**src/rtl/reg_wr_pkg.sv**
```systemverilog
// ============================================================================
// Module      : reg_wr_pkg
// Description : Shared constants and FSM state encoding for the register
//               write feeder.
// Revision    : 1.0 - initial release
// ============================================================================
`default_nettype none

package reg_wr_pkg;

    localparam int c_DEFAULT_DATA_W = 8;

    typedef logic [1:0] state_t;

    localparam state_t ST_IDLE   = 2'd0;
    localparam state_t ST_STROBE = 2'd1;
    localparam state_t ST_GAP    = 2'd2;

endpackage

`default_nettype wire

```
**src/rtl/reg_wr_fifo.sv**
```systemverilog
// ============================================================================
// Module      : reg_wr_fifo
// Description : Power-of-two synchronous FIFO buffering bytes for the feeder.
//               Occupancy port present only with REG_WR_FEEDER_LEVEL_EN.
// Revision    : 1.0 - initial release
// ============================================================================
`default_nettype none

module reg_wr_fifo
    import reg_wr_pkg::*;
#(
    parameter int DATA_W = c_DEFAULT_DATA_W,
    parameter int DEPTH  = 4
) (
    input  logic                     clk,
    input  logic                     rst_n,
    input  logic                     i_push,
    input  logic [DATA_W-1:0]        i_data,
    input  logic                     i_pop,
    output logic [DATA_W-1:0]        o_head,
    output logic                     o_empty,
    output logic                     o_full
`ifdef REG_WR_FEEDER_LEVEL_EN
    ,
    output logic [$clog2(DEPTH):0]   o_count
`endif
);

    localparam int c_PTR_W = $clog2(DEPTH);
    localparam int c_CNT_W = $clog2(DEPTH) + 1;

    logic [DATA_W-1:0]  r_mem [DEPTH];
    logic [c_PTR_W-1:0] r_wr_ptr;
    logic [c_PTR_W-1:0] r_rd_ptr;
    logic [c_CNT_W-1:0] r_count;
    logic               w_push;
    logic               w_pop;

    // A full FIFO refuses a push even when a pop frees a slot this cycle.
    assign w_push  = i_push && !o_full;
    assign w_pop   = i_pop && !o_empty;
    assign o_empty = (r_count == '0);
    assign o_full  = (r_count == c_CNT_W'(DEPTH));
    assign o_head  = r_mem[r_rd_ptr];

`ifdef REG_WR_FEEDER_LEVEL_EN
    assign o_count = r_count;
`endif

    always_ff @(posedge clk) begin
        if (w_push) begin
            r_mem[r_wr_ptr] <= i_data;
        end
    end

    always_ff @(posedge clk) begin
        if (!rst_n) begin
            r_wr_ptr <= '0;
            r_rd_ptr <= '0;
            r_count  <= '0;
        end else begin
            if (w_push) begin
                r_wr_ptr <= r_wr_ptr + c_PTR_W'(1);
            end
            if (w_pop) begin
                r_rd_ptr <= r_rd_ptr + c_PTR_W'(1);
            end
            case ({w_push, w_pop})
                2'b10:   r_count <= r_count + c_CNT_W'(1);
                2'b01:   r_count <= r_count - c_CNT_W'(1);
                default: r_count <= r_count;
            endcase
        end
    end

endmodule

`default_nettype wire

```
**src/rtl/reg_wr_feeder.sv**
```systemverilog
// ============================================================================
// Module      : reg_wr_feeder
// Description : Buffers bytes from a valid/ready input and replays each one
//               as a one-cycle active-low register write strobe.
//               Optional macro REG_WR_FEEDER_LEVEL_EN adds the 'level' port.
// Revision    : 1.0 - initial release
// ============================================================================
`default_nettype none

module reg_wr_feeder
    import reg_wr_pkg::*;
#(
    parameter int DATA_W     = c_DEFAULT_DATA_W,
    parameter int DEPTH      = 4,
    parameter int GAP_CYCLES = 1
) (
    input  logic                     clk,
    input  logic                     rst_n,
    input  logic [DATA_W-1:0]        in_data,
    input  logic                     in_valid,
    output logic                     in_ready,
    output logic [DATA_W-1:0]        wr_data,
    output logic                     wr_en_n,
    output logic                     empty,
    output logic                     full
`ifdef REG_WR_FEEDER_LEVEL_EN
    ,
    output logic [$clog2(DEPTH):0]   level
`endif
);

    // The counter only has to hold GAP_CYCLES-1, since the final GAP cycle
    // doubles as the IDLE decision cycle.
    localparam int               c_GAP_W    = (GAP_CYCLES > 1) ? $clog2(GAP_CYCLES) : 1;
    localparam int               c_GAP_INIT = (GAP_CYCLES > 0) ? GAP_CYCLES - 1 : 0;
    localparam logic [c_GAP_W-1:0] c_GAP_LOAD = c_GAP_W'(c_GAP_INIT);

    state_t              r_state;
    logic [c_GAP_W-1:0]  r_gap_cnt;
    logic [DATA_W-1:0]   r_wr_data;
    logic                r_wr_en_n;
    logic [DATA_W-1:0]   w_head;
    logic                w_empty;
    logic                w_full;
    logic                w_pop;
    logic                w_gap_done;

    reg_wr_fifo #(
        .DATA_W (DATA_W),
        .DEPTH  (DEPTH)
    ) u_fifo (
        .clk     (clk),
        .rst_n   (rst_n),
        .i_push  (in_valid),
        .i_data  (in_data),
        .i_pop   (w_pop),
        .o_head  (w_head),
        .o_empty (w_empty),
        .o_full  (w_full)
`ifdef REG_WR_FEEDER_LEVEL_EN
        ,
        .o_count (level)
`endif
    );

    assign in_ready = !w_full;
    assign empty    = w_empty;
    assign full     = w_full;
    assign wr_data  = r_wr_data;
    assign wr_en_n  = r_wr_en_n;

    always_comb begin
        w_gap_done = (r_gap_cnt == '0);
        w_pop      = 1'b0;
        if (!w_empty) begin
            case (r_state)
                ST_IDLE:   w_pop = 1'b1;
                ST_STROBE: w_pop = (GAP_CYCLES == 0);
                ST_GAP:    w_pop = w_gap_done;
                default:   w_pop = 1'b0;
            endcase
        end
    end

    always_ff @(posedge clk) begin
        if (!rst_n) begin
            r_state   <= ST_IDLE;
            r_gap_cnt <= '0;
            r_wr_en_n <= 1'b1;
            r_wr_data <= '0;
        end else begin
            r_wr_en_n <= 1'b1;
            if (w_pop) begin
                r_wr_data <= w_head;
                r_wr_en_n <= 1'b0;
                r_state   <= ST_STROBE;
            end else begin
                case (r_state)
                    ST_STROBE: begin
                        if (GAP_CYCLES > 0) begin
                            r_gap_cnt <= c_GAP_LOAD;
                            r_state   <= ST_GAP;
                        end else begin
                            r_state   <= ST_IDLE;
                        end
                    end
                    ST_GAP: begin
                        if (!w_gap_done) begin
                            r_gap_cnt <= r_gap_cnt - c_GAP_W'(1);
                        end else begin
                            r_state   <= ST_IDLE;
                        end
                    end
                    default: r_state <= ST_IDLE;
                endcase
            end
        end
    end

endmodule

`default_nettype wire

```
**config.mk**
```make
export PLATFORM = asap7
export DESIGN_NAME = reg_wr_feeder
export DESIGN_NICKNAME = d
export VERILOG_FILES = /design/src/rtl/reg_wr_pkg.sv /design/src/rtl/reg_wr_fifo.sv /design/src/rtl/reg_wr_feeder.sv
export SDC_FILE = /design/constraint.sdc
export NUM_CORES = 1
export LEC_CHECK = 0
export BUFFER_PORTS_ARGS = -buffer_cell BUFx2_ASAP7_75t_R
export CAP_MARGIN = 20
export CORE_ASPECT_RATIO = 0.75
export CORE_MARGIN = 1.5
export CORE_UTILIZATION = 53
export CORNER = BC
export CTS_CLUSTER_SIZE = 24
export DETAILED_ROUTE_END_ITERATION = 16
export PLACE_DENSITY_LB_ADDON = 0.08
export SLEW_MARGIN = 25
export SYNTH_ARGS = -nofsm -noshare
export SYNTH_HDL_FRONTEND = slang
export SYNTH_HIERARCHICAL = 1
export SYNTH_MINIMUM_KEEP_SIZE = 0
export SYNTH_SLANG_ARGS = --single-unit
```
**constraint.sdc**
```tcl
# times in ps, capacitances in fF
create_clock -name clk -period 220 [get_ports clk]
set_clock_uncertainty 10 [all_clocks]
set_input_delay 33 -clock clk [delete_from_list [all_inputs] [get_ports clk]]
set_output_delay 33 -clock clk [all_outputs]
set_load 0.5 [all_outputs]
```
==> results.py, run 1 <==
metrics = {
    "flow_run": {
        "max-cap-violations": 0,
    },
    "detailed_routing": {
        "detail_route.drc_violations": 0,
        "routedLengthm2_um": 283,
        "initialDrtViolationCount": 54,
        "number_of_vias_in_the_routed_layout": 2210,
        "post_drt_wl_per_cell_um": 1.62,
        "wl_m4_um": 40,
        "drt-pass1-iter-count": 3,
        "drt-vias-per-instance": 6.28,
        "overall_routed_net_length_um": 570,
        "route.m3.wl_um": 228,
        "route.antenna.remaining_nets": 0,
    },
    "floorplan": {
        "floorplan.die.width_um": 12.3,
        "design.die.area_um2": 123,
        "chipHeight_um": 10.0,
        "starting_density_of_the_core_pct": 55.2,
        "design.portCount": 23,
        "placeableCoreArea_um2": 62.7,
        "rows": 25,
    },
    "status": {
        "status": "finished clean",
    },
    "pwr": {
        "fin_total_pwr_mw": 1.08,
        "static-leakage-power_nw": 23.0,
        "power_per_cell_area_mw_per_mm2": 28500,
        "vdd.ir_drop.worst_uv": 7230,
    },
    "timing": {
        "unrepaired_setup_endpoints_after_global_routing": "no",
        "tns_ps": 0,
        "final-hold-violation-count": 0,
        "post-route-min-period_ps": 200,
        "timing.max_slew.rel_slack_pct": 80.3,
        "max_clock_freq_mhz": 5000,
        "finalCritPeriodShare_pct": 90.9,
        "final-setup-viol-count": 0,
        "max_slew.worst_pin.slew_ps": 63.2,
        "drv_slew": 0,
    },
    "yosys": {
        "synth_cell_type_count": 29,
        "syn_area_um2": 34.6,
        "synth_warnings": 33,
        "postSynthRegisterBits": 51,
        "mean_area_per_synthesized_cell_um2": 0.128,
        "seq_area_frac_synth_pct": 43.0,
        "synth_fp_nets": 282,
        "synthCells": 271,
    },
    "worst_setup_path": {
        "worstPathArrival_ps": 157,
        "critical_path.startpoint_type": "flip-flop",
        "end_kind": "output port",
        "crit_slowest_cell": "DFFHQNx1_ASAP7_75t_R",
        "worstPathRequired_ps": 177,
        "crit_type": "flip-flop to output port",
        "critical_path_peak_fanout": 12,
        "max_stage_delay_ps": 44,
        "crit_path_cell_trace": "AND3x1 > BUFx3 > BUFx2",
    },
    "cts": {
        "tritoncts": "built",
        "insertion_delay_ps": 44,
        "cts_setup_buffers": 0,
        "ctsHtreeMaxLevel": 2,
        "clockBufferDepth": 2,
        "cts_sinks": 51,
        "numCtsBuffers": 5,
        "cts.clk_slew.worst_paths_ps": 36,
        "cts_root_buffer": "BUFx2_ASAP7_75t_R",
    },
    "final_layout": {
        "post-route-util_pct": 60.2,
        "nFillCells": 366,
        "ff_latch_area_um2": 14.9,
        "area_growth_syn_to_layout_pct": 9.06,
        "proportion_of_layout_cells_with_a_drive_suffix_above_1_pct": 34.4,
        "finish.net_count": 312,
        "multiInputGateArea_um2": 15.6,
        "antenna_cells": 0,
    },
    "placed_design": {
        "place.port_buffers": 22,
        "dpl.hpwl_um": 425,
        "place_congestion": 0.521,
    },
    "global_routing": {
        "first_global_vias": 1983,
        "groute.usage.overall_pct": 5.75,
        "global_route.overflow_total": 0,
        "wire_length_of_the_first_global_routing_pass_um": 914,
        "maximum_number_of_pins_on_one_net_before_global_route_repair": 33,
    },
    "worst_hold_path": {
        "hold_class": "input pin to flip-flop",
    },
}
==> through the flow <==
step / hold slack [ps] / cells / cell area (um2) / setup WS [ps]
floorplan: 22.5 / 271 / 34.6 / 2.27
global placement: 27.4 / 336 / 36.4 / 36.2
detailed placement: 27.6 / 336 / 36.4 / 34.2
CTS: 3.53 / 352 / 37.7 / 20.1
global route: 1.82 / 352 / 37.7 / 13.8
finish: 3.41 / 352 / 37.7 / 20.0
==> Yosys cell counts <==
cell | n | share of area (%)
AND2x2_ASAP7_75t_R | 5 | 1.3
OR3x1_ASAP7_75t_R | 9 | 2.3
INVx3_ASAP7_75t_R | 1 | 0.21
OAI21x1_ASAP7_75t_R | 1 | 0.34
NOR2x1_ASAP7_75t_R | 19 | 4.8
AOI21x1_ASAP7_75t_R | 3 | 1.0
AOI22x1_ASAP7_75t_R | 1 | 0.42
XNOR2x2_ASAP7_75t_R | 2 | 0.93
OR3x2_ASAP7_75t_R | 1 | 0.29
AND2x4_ASAP7_75t_R | 1 | 0.42
INVx4_ASAP7_75t_R | 1 | 0.25
BUFx4f_ASAP7_75t_R | 1 | 0.34
OR2x2_ASAP7_75t_R | 3 | 0.76
OA21x2_ASAP7_75t_R | 11 | 3.2
OA211x2_ASAP7_75t_R | 20 | 6.7
DFFHQNx1_ASAP7_75t_R | 51 | 43
BUFx3_ASAP7_75t_R | 2 | 0.51
XOR2x1_ASAP7_75t_R | 1 | 0.51
INVx1_ASAP7_75t_R | 41 | 5.2
BUFx2_ASAP7_75t_R | 3 | 0.63
NAND2x1_ASAP7_75t_R | 17 | 4.3
BUFx12f_ASAP7_75t_R | 2 | 1.5
NAND2x2_ASAP7_75t_R | 3 | 1.3
AND3x4_ASAP7_75t_R | 1 | 0.59
AND3x1_ASAP7_75t_R | 21 | 5.3
AO21x1_ASAP7_75t_R | 34 | 8.6
AO21x2_ASAP7_75t_R | 7 | 2.1
BUFx6f_ASAP7_75t_R | 7 | 2.9
INVx2_ASAP7_75t_R | 2 | 0.34
==> placed cells by master, fill, tap and decap left out, types with 3 or more instances in the layout <==
cell type	instances
OA21x2_ASAP7_75t_R	11
OR2x2_ASAP7_75t_R	3
INVx1_ASAP7_75t_R	41
BUFx2_ASAP7_75t_R	35
AOI21x1_ASAP7_75t_R	3
OA211x2_ASAP7_75t_R	20
AO21x1_ASAP7_75t_R	34
DFFHQNx1_ASAP7_75t_R	51
NAND2x2_ASAP7_75t_R	3
OR3x1_ASAP7_75t_R	9
AND2x2_ASAP7_75t_R	5
BUFx3_ASAP7_75t_R	7
AND3x1_ASAP7_75t_R	21
NAND2x1_ASAP7_75t_R	17
AO21x2_ASAP7_75t_R	7
NOR2x1_ASAP7_75t_R	19
==> critical path, delay by kind of cell (launching register included) <==
family        cells  cell delay, ps
simple gates      1              28
flops             1              44
buf+inv           2              41
==> where the power goes <==
part | total, mW | switching (mW) | internal (mW)
Clock | 0.190 | 0.114 | 0.0757
Sequential | 0.561 | 0.0563 | 0.504
Combinational | 0.325 | 0.139 | 0.186
==> cells by family (layout without fill, tap and decap cells) <==
group           Yosys count  in the layout  share of synthesized area (%)
simple gates             80             80                           21.3
compound gates           77             77                           22.4
buf+inv                  60             91                           11.9
flops                    51             51                           43.0
xor+xnor                  3              3                           1.43
==> routing by layer <==
metal  GRT usage, %  share of wire [%]  vias to the layer above
M3             9.52                 40                       97
M7                0                  0                        -
M2             15.2                 50                     1153
M5             1.66                3.0                        0
M1                -                  -                      940
M4             1.73                7.0                       20
M6                0                  0                        0
==> flip-flops by register name, indices dropped and copies added (netlist names), named ones only <==
register / flops
wr_data: 8
u_fifo/r_count: 3
u_fifo/r_mem: 32
u_fifo/r_wr_ptr: 2
u_fifo/r_rd_ptr: 2
wr_en_n: 1
r_state: 1
==> timing repair <==
item | 4_1_cts | 5_1_grt
hold buffers | 8 | 0
endpoints found under the hold margin | 15 | 0
resized for setup | 0 | 0
==> area by class of cell <==
| cell class | count | area share, % |
|---|---|---|
| multi-input combinational | 160 | 41.4 |
| sequential | 51 | 39.4 |
| timing repair buffer | 38 | 7.80 |
| inverter | 45 | 5.48 |
| tap | 50 | 3.86 |
| clock buffer | 7 | 1.89 |
| clock inverter | 1 | 0.193 |
==> worst paths after layout <==
check,start,end,slack [ps],cells after the start
min,in_data[5],u_fifo/r_mem[0][5]$_DFFE_PP_,3,3
max,u_fifo/r_count[2]$_SDFFE_PN0P_,empty,20,3
min reg2reg,u_fifo/r_mem[2][5]$_DFFE_PP_,u_fifo/r_mem[2][5]$_DFFE_PP_,29,1
max reg2reg,u_fifo/r_count[2]$_SDFFE_PN0P_,u_fifo/r_count[2]$_SDFFE_PN0P_,35,7
(Power assumes the default switching activity.)
==> run 2: changes to the inputs <==
--- a/config.mk
+++ b/config.mk
@@ -5,12 +5,13 @@
 export SDC_FILE = /design/constraint.sdc
 export NUM_CORES = 1
 export LEC_CHECK = 0
-export BUFFER_PORTS_ARGS = -buffer_cell BUFx2_ASAP7_75t_R
+export BUFFER_PORTS_ARGS = -buffer_cell BUFx4_ASAP7_75t_R
 export CAP_MARGIN = 20
 export CORE_ASPECT_RATIO = 0.75
 export CORE_MARGIN = 1.5
 export CORE_UTILIZATION = 53
 export CORNER = BC
+export CTS_CLUSTER_DIAMETER = 30
 export CTS_CLUSTER_SIZE = 24
 export DETAILED_ROUTE_END_ITERATION = 16
 export PLACE_DENSITY_LB_ADDON = 0.08
==> results.py, run 2 (synthesis results as in run 1) <==
metrics = {
    "cts": {
        "clockBufferDepth": 2,
        "cts_hold_buffers": 8,
        "cts.clk_slew.worst_paths_ps": 31,
        "cts_sinks": 51,
        "numCtsBuffers": 5,
        "tritoncts": "built",
        "ctsResizeCount": 0,
        "insertion_delay_ps": 41,
        "cts_root_buffer": "BUFx2_ASAP7_75t_R",
        "cts_setup_buffers": 0,
        "ctsHtreeMaxLevel": 2,
    },
    "worst_setup_path": {
        "max_stage_delay_ps": 44,
        "critPathBufInv": 2,
        "worst_path_dominant_cell_family": "buffers and inverters",
        "worstPathRequired_ps": 177,
        "crit_path_cell_trace": "AND3x1 > BUFx3 > BUFx4",
        "end_kind": "output port",
        "crit_slowest_cell": "DFFHQNx1_ASAP7_75t_R",
        "worstPathArrival_ps": 160,
        "crit_type": "flip-flop to output port",
        "critical_path.startpoint_type": "flip-flop",
        "critical_path_peak_fanout": 12,
    },
    "detailed_routing": {
        "post_drt_wl_per_cell_um": 1.68,
        "drt-pass1-iter-count": 3,
        "route.m3.wl_um": 255,
        "wl_m4_um": 40,
        "route.antenna.remaining_nets": 0,
        "number_of_vias_in_the_routed_layout": 2289,
        "detail_route.drc_violations": 0,
        "overall_routed_net_length_um": 588,
        "drt-vias-per-instance": 6.52,
        "initialDrtViolationCount": 31,
        "routedLengthm2_um": 275,
    },
    "floorplan": {
        "starting_density_of_the_core_pct": 55.2,
        "floorplan.die.width_um": 12.3,
        "placeableCoreArea_um2": 62.7,
        "design.portCount": 23,
        "design.die.area_um2": 123,
        "chipHeight_um": 10.0,
        "rows": 25,
    },
    "placed_design": {
        "dpl.hpwl_um": 426,
        "place.port_buffers": 22,
        "dp.cells": 336,
        "place_congestion": 0.514,
    },
    "global_routing": {
        "global_route.overflow_total": 0,
        "maximum_number_of_pins_on_one_net_before_global_route_repair": 33,
        "first_global_vias": 2106,
        "groute.usage.overall_pct": 6.10,
        "wire_length_of_the_first_global_routing_pass_um": 971,
    },
    "timing": {
        "final-hold-violation-count": 0,
        "unrepaired_setup_endpoints_after_global_routing": "no",
        "max_clock_freq_mhz": 4930,
        "final-setup-viol-count": 0,
        "max_slew.worst_pin.slew_ps": 65.5,
        "tns_ps": 0,
        "drv_slew": 0,
        "finalCritPeriodShare_pct": 92.2,
        "post-route-min-period_ps": 203,
        "timing.max_slew.rel_slack_pct": 79.5,
    },
    "pwr": {
        "static-leakage-power_nw": 23.6,
        "vdd.ir_drop.worst_uv": 5920,
        "fin_total_pwr_mw": 1.04,
        "power_per_cell_area_mw_per_mm2": 27400,
    },
    "final_layout": {
        "layout_common_cells": "DFFHQNx1_ASAP7_75t_R, INVx1_ASAP7_75t_R, AO21x1_ASAP7_75t_R, BUFx4_ASAP7_75t_R, AND3x1_ASAP7_75t_R",
        "finish.net_count": 312,
        "final_common_cell": "DFFHQNx1_ASAP7_75t_R",
        "antenna_cells": 0,
        "largest_register": "u_fifo/r_mem",
        "largest_register_ffs": 32,
        "non_filler_cells_final": 351,
        "area_growth_syn_to_layout_pct": 10.1,
        "proportion_of_layout_cells_with_a_drive_suffix_above_1_pct": 34.2,
    },
    "status": {
        "status": "finished clean",
    },
    "flow_run": {
        "max-cap-violations": 0,
    },
    "worst_hold_path": {
        "hold_class": "input pin to flip-flop",
    },
}
run 2: cell types whose count changed in the layout (fill, tap and decap cells not counted):
| cell | previous run | this run |
|---|---|---|
| BUFx4f_ASAP7_75t_R | 1 | 0 |
| BUFx2_ASAP7_75t_R | 35 | 14 |
| BUFx4_ASAP7_75t_R | 0 | 22 |
| BUFx12_ASAP7_75t_R | 1 | 0 |
run 2: worst paths after layout:
kind | start | end | slack [ps] | cells after the start
worst min-delay path | rst_n | flip-flop | 6 | 2
worst max-delay path | u_fifo/r_count[2]$_SDFFE_PN0P_ | empty | 17 | 3
worst min register to register | u_fifo/r_mem[2][5]$_DFFE_PP_ | u_fifo/r_mem[2][5]$_DFFE_PP_ | 29 | 1
worst max register to register | u_fifo/r_count[2]$_SDFFE_PN0P_ | u_fifo/r_count[2]$_SDFFE_PN0P_ | 36 | 7
run 2: worst reg2reg max path, stage by stage, from the launching register on:
cell and delay [ps]:
DFFHQNx1_ASAP7_75t_R 44, AND3x1_ASAP7_75t_R 28, INVx4_ASAP7_75t_R 7, AND2x4_ASAP7_75t_R 19, OR2x2_ASAP7_75t_R 21, OR2x2_ASAP7_75t_R 21, AOI22x1_ASAP7_75t_R 11, AND3x1_ASAP7_75t_R 18
run 2: stage by stage:
| step | hold WS, ps | instance area, um2 | setup slack, ps | utilization, % |
|---|---|---|---|---|
| after floorplan | 22.5 | 34.6 | 2.27 | - |
| after global routing | 4.24 | 38.1 | 10.2 | 60.8 |
| after CTS | 5.27 | 38.1 | 16.5 | 60.8 |
| after detailed placement | 27.8 | 37.0 | 35.1 | 59.0 |
| final | 6.43 | 38.1 | 17.1 | 60.8 |
| after global placement | 27.6 | 37.0 | 36.4 | 59.0 |
run 2: area by class of cell:
class	count	area [um2]
Inverter	45	2.07
Clock buffer	6	0.437
Tap cell	50	1.46
Clock inverter	1	0.0729
Fill cell	362	24.6
Multi-Input combinational cell	160	15.6
Sequential cell	51	14.9
Timing Repair Buffer	38	3.59
run 2: report_power, final:
group | total [mW] | internal, mW | switching (mW)
combinational | 0.336 | 0.196 | 0.140
sequential | 0.559 | 0.504 | 0.0551
clock | 0.147 | 0.0395 | 0.108
run 2: per-layer routing:
metal / up-vias / GRT usage (%) / share of wire (%)
M1: 939 / - / -
M2: 1214 / 15.4 / 47
M3: 116 / 10.8 / 43
M4: 20 / 1.86 / 6.8
M5: 0 / 1.69 / 2.7
M6: 0 / 0 / 0
M7: - / 0 / 0
==> run 3: changes to the inputs <==
--- a/config.mk
+++ b/config.mk
@@ -7,9 +7,8 @@
 export LEC_CHECK = 0
 export BUFFER_PORTS_ARGS = -buffer_cell BUFx4_ASAP7_75t_R
 export CAP_MARGIN = 20
-export CORE_ASPECT_RATIO = 0.75
 export CORE_MARGIN = 1.5
-export CORE_UTILIZATION = 53
+export CORE_UTILIZATION = 59
 export CORNER = BC
 export CTS_CLUSTER_DIAMETER = 30
 export CTS_CLUSTER_SIZE = 24
==> constraint.sdc (replaced) <==
# times in ps, capacitances in fF
create_clock -name clk -period 230 [get_ports clk]
set_clock_uncertainty 10 [all_clocks]
set_input_delay 34.5 -clock clk [delete_from_list [all_inputs] [get_ports clk]]
set_output_delay 34.5 -clock clk [all_outputs]
set_load 0.5 [all_outputs]
==> results.py, run 3 (synthesis results as in run 1) <==
metrics = {
    "placed_design": {
        "place.port_buffers": 22,
        "dpl.hpwl_um": 410,
        "place_congestion": 0.529,
    },
    "global_routing": {
        "first_global_vias": 2090,
        "maximum_number_of_pins_on_one_net_before_global_route_repair": 33,
        "groute.usage.overall_pct": 6.42,
        "wire_length_of_the_first_global_routing_pass_um": 934,
        "global_route.overflow_total": 0,
    },
    "cts": {
        "cts_setup_buffers": 0,
        "numCtsBuffers": 5,
        "insertion_delay_ps": 43,
        "cts.clk_slew.worst_paths_ps": 31,
        "cts_root_buffer": "BUFx2_ASAP7_75t_R",
        "cts_sinks": 51,
        "ctsResizeCount": 0,
        "ctsHtreeMaxLevel": 2,
        "clockBufferDepth": 2,
        "tritoncts": "built",
    },
    "floorplan": {
        "floorplan.die.width_um": 10.7,
        "design.portCount": 23,
        "placeableCoreArea_um2": 55.5,
        "chipHeight_um": 10.7,
        "design.die.area_um2": 114,
        "rows": 27,
        "starting_density_of_the_core_pct": 62.4,
    },
    "final_layout": {
        "largest_register_ffs": 32,
        "antenna_cells": 0,
        "post-route-util_pct": 69.4,
        "final_common_cell": "DFFHQNx1_ASAP7_75t_R",
        "finish.net_count": 312,
        "proportion_of_layout_cells_with_a_drive_suffix_above_1_pct": 34.4,
        "largest_register": "u_fifo/r_mem",
        "layout_common_cells": "DFFHQNx1_ASAP7_75t_R, INVx1_ASAP7_75t_R, AO21x1_ASAP7_75t_R, BUFx4_ASAP7_75t_R, AND3x1_ASAP7_75t_R",
        "area_growth_syn_to_layout_pct": 11.2,
    },
    "timing": {
        "timing.max_slew.rel_slack_pct": 79.4,
        "final-setup-viol-count": 0,
        "finalCritPeriodShare_pct": 88.9,
        "max_slew.worst_pin.slew_ps": 65.9,
        "drv_slew": 0,
        "max_clock_freq_mhz": 4890,
        "unrepaired_setup_endpoints_after_global_routing": "no",
        "tns_ps": 0,
        "final-hold-violation-count": 0,
        "fin_hold_ws_ps": 7.79,
        "post-route-min-period_ps": 204,
    },
    "worst_hold_path": {
        "min_delay_path_depth": 2,
        "hold_class": "input pin to flip-flop",
        "hold_path_startpoint": "rst_n",
    },
    "detailed_routing": {
        "routedLengthm2_um": 238,
        "number_of_vias_in_the_routed_layout": 2246,
        "drt-vias-per-instance": 6.31,
        "route.antenna.remaining_nets": 0,
        "detail_route.drc_violations": 0,
        "drt-pass1-iter-count": 2,
        "overall_routed_net_length_um": 559,
        "wl_m4_um": 46,
        "route.m3.wl_um": 257,
        "post_drt_wl_per_cell_um": 1.57,
        "initialDrtViolationCount": 46,
    },
    "worst_setup_path": {
        "worst_r2r_startpoint": "u_fifo/r_count[1]$_SDFFE_PN0P_",
        "critical_path.startpoint_type": "flip-flop",
        "worst_setup_path_startpoint": "u_fifo/r_count[2]$_SDFFE_PN0P_",
        "setup_slack_reg_to_reg_ps": 47,
        "worstPathArrival_ps": 160,
        "end_kind": "output port",
        "worstPathRequired_ps": 186,
        "critical_path_peak_fanout": 12,
        "crit_type": "flip-flop to output port",
        "ff2ff_path_depth": 7,
    },
    "pwr": {
        "vdd.ir_drop.worst_uv": 4830,
        "power_per_cell_area_mw_per_mm2": 26900,
        "static-leakage-power_nw": 23.8,
    },
    "status": {
        "status": "finished clean",
    },
    "flow_run": {
        "max-cap-violations": 0,
    },
}
run 3: changes by cell type in the layout (fill, tap and decap cells not counted), sizes merged:
cell | before | now
BUF | 44 | 45
run 3: stage by stage:
step	setup slack (ps)	instances	power (mW)	instance area, um2
after detailed placement	45.1	340	0.866	37.1
after floorplan	12.3	271	0.823	34.6
after CTS	25.0	356	1.04	38.5
final	25.6	356	1.04	38.5
after global routing	18.3	356	1.07	38.5
after global placement	46.5	340	0.863	37.1
run 3: power breakdown:
part           internal (mW)  total (mW)  switching (mW)  leakage [nW]
clock                 0.0723       0.180           0.108         0.582
sequential             0.482       0.536          0.0541          7.97
combinational          0.188       0.319           0.131          15.3
run 3: path summary, 6_finish.rpt:
kind	endpoint
worst max register to register	u_fifo/r_count[2]$_SDFFE_PN0P_
worst min-delay path	u_fifo/r_count[2]$_SDFFE_PN0P_
worst max-delay path	empty
worst min register to register	u_fifo/r_mem[2][5]$_DFFE_PP_
run 3: critical path: stages (launching register included):
cell,delay (ps)
DFFHQNx1_ASAP7_75t_R,43
AND3x1_ASAP7_75t_R,27
BUFx3_ASAP7_75t_R,24
BUFx4_ASAP7_75t_R,22
run 3: what timing repair did:
| item | 4_1_cts | 5_1_grt |
|---|---|---|
| hold endpoints to repair | 12 | 0 |
| hold buffers | 8 | 0 |
| setup endpoints to repair | 0 | 0 |
run 3: cell type report:
class	count	area, um2
fillers	313	17.0
multi-input cells	160	15.6
clock buffers	7	0.714
flip-flops and latches	51	14.9
well taps	54	1.57
repair buffers	38	3.59
inverters	45	2.07
clock inverters	1	0.0729
run 3: metal layers:
metal / global-route usage, % / vias up / part of all wire [%]
M1: - / 940 / -
M2: 14.5 / 1203 / 43
M3: 12.4 / 89 / 46
M4: 2.44 / 14 / 8.2
M5: 1.96 / 0 / 2.9
M6: 0 / 0 / 0
M7: 0 / - / 0
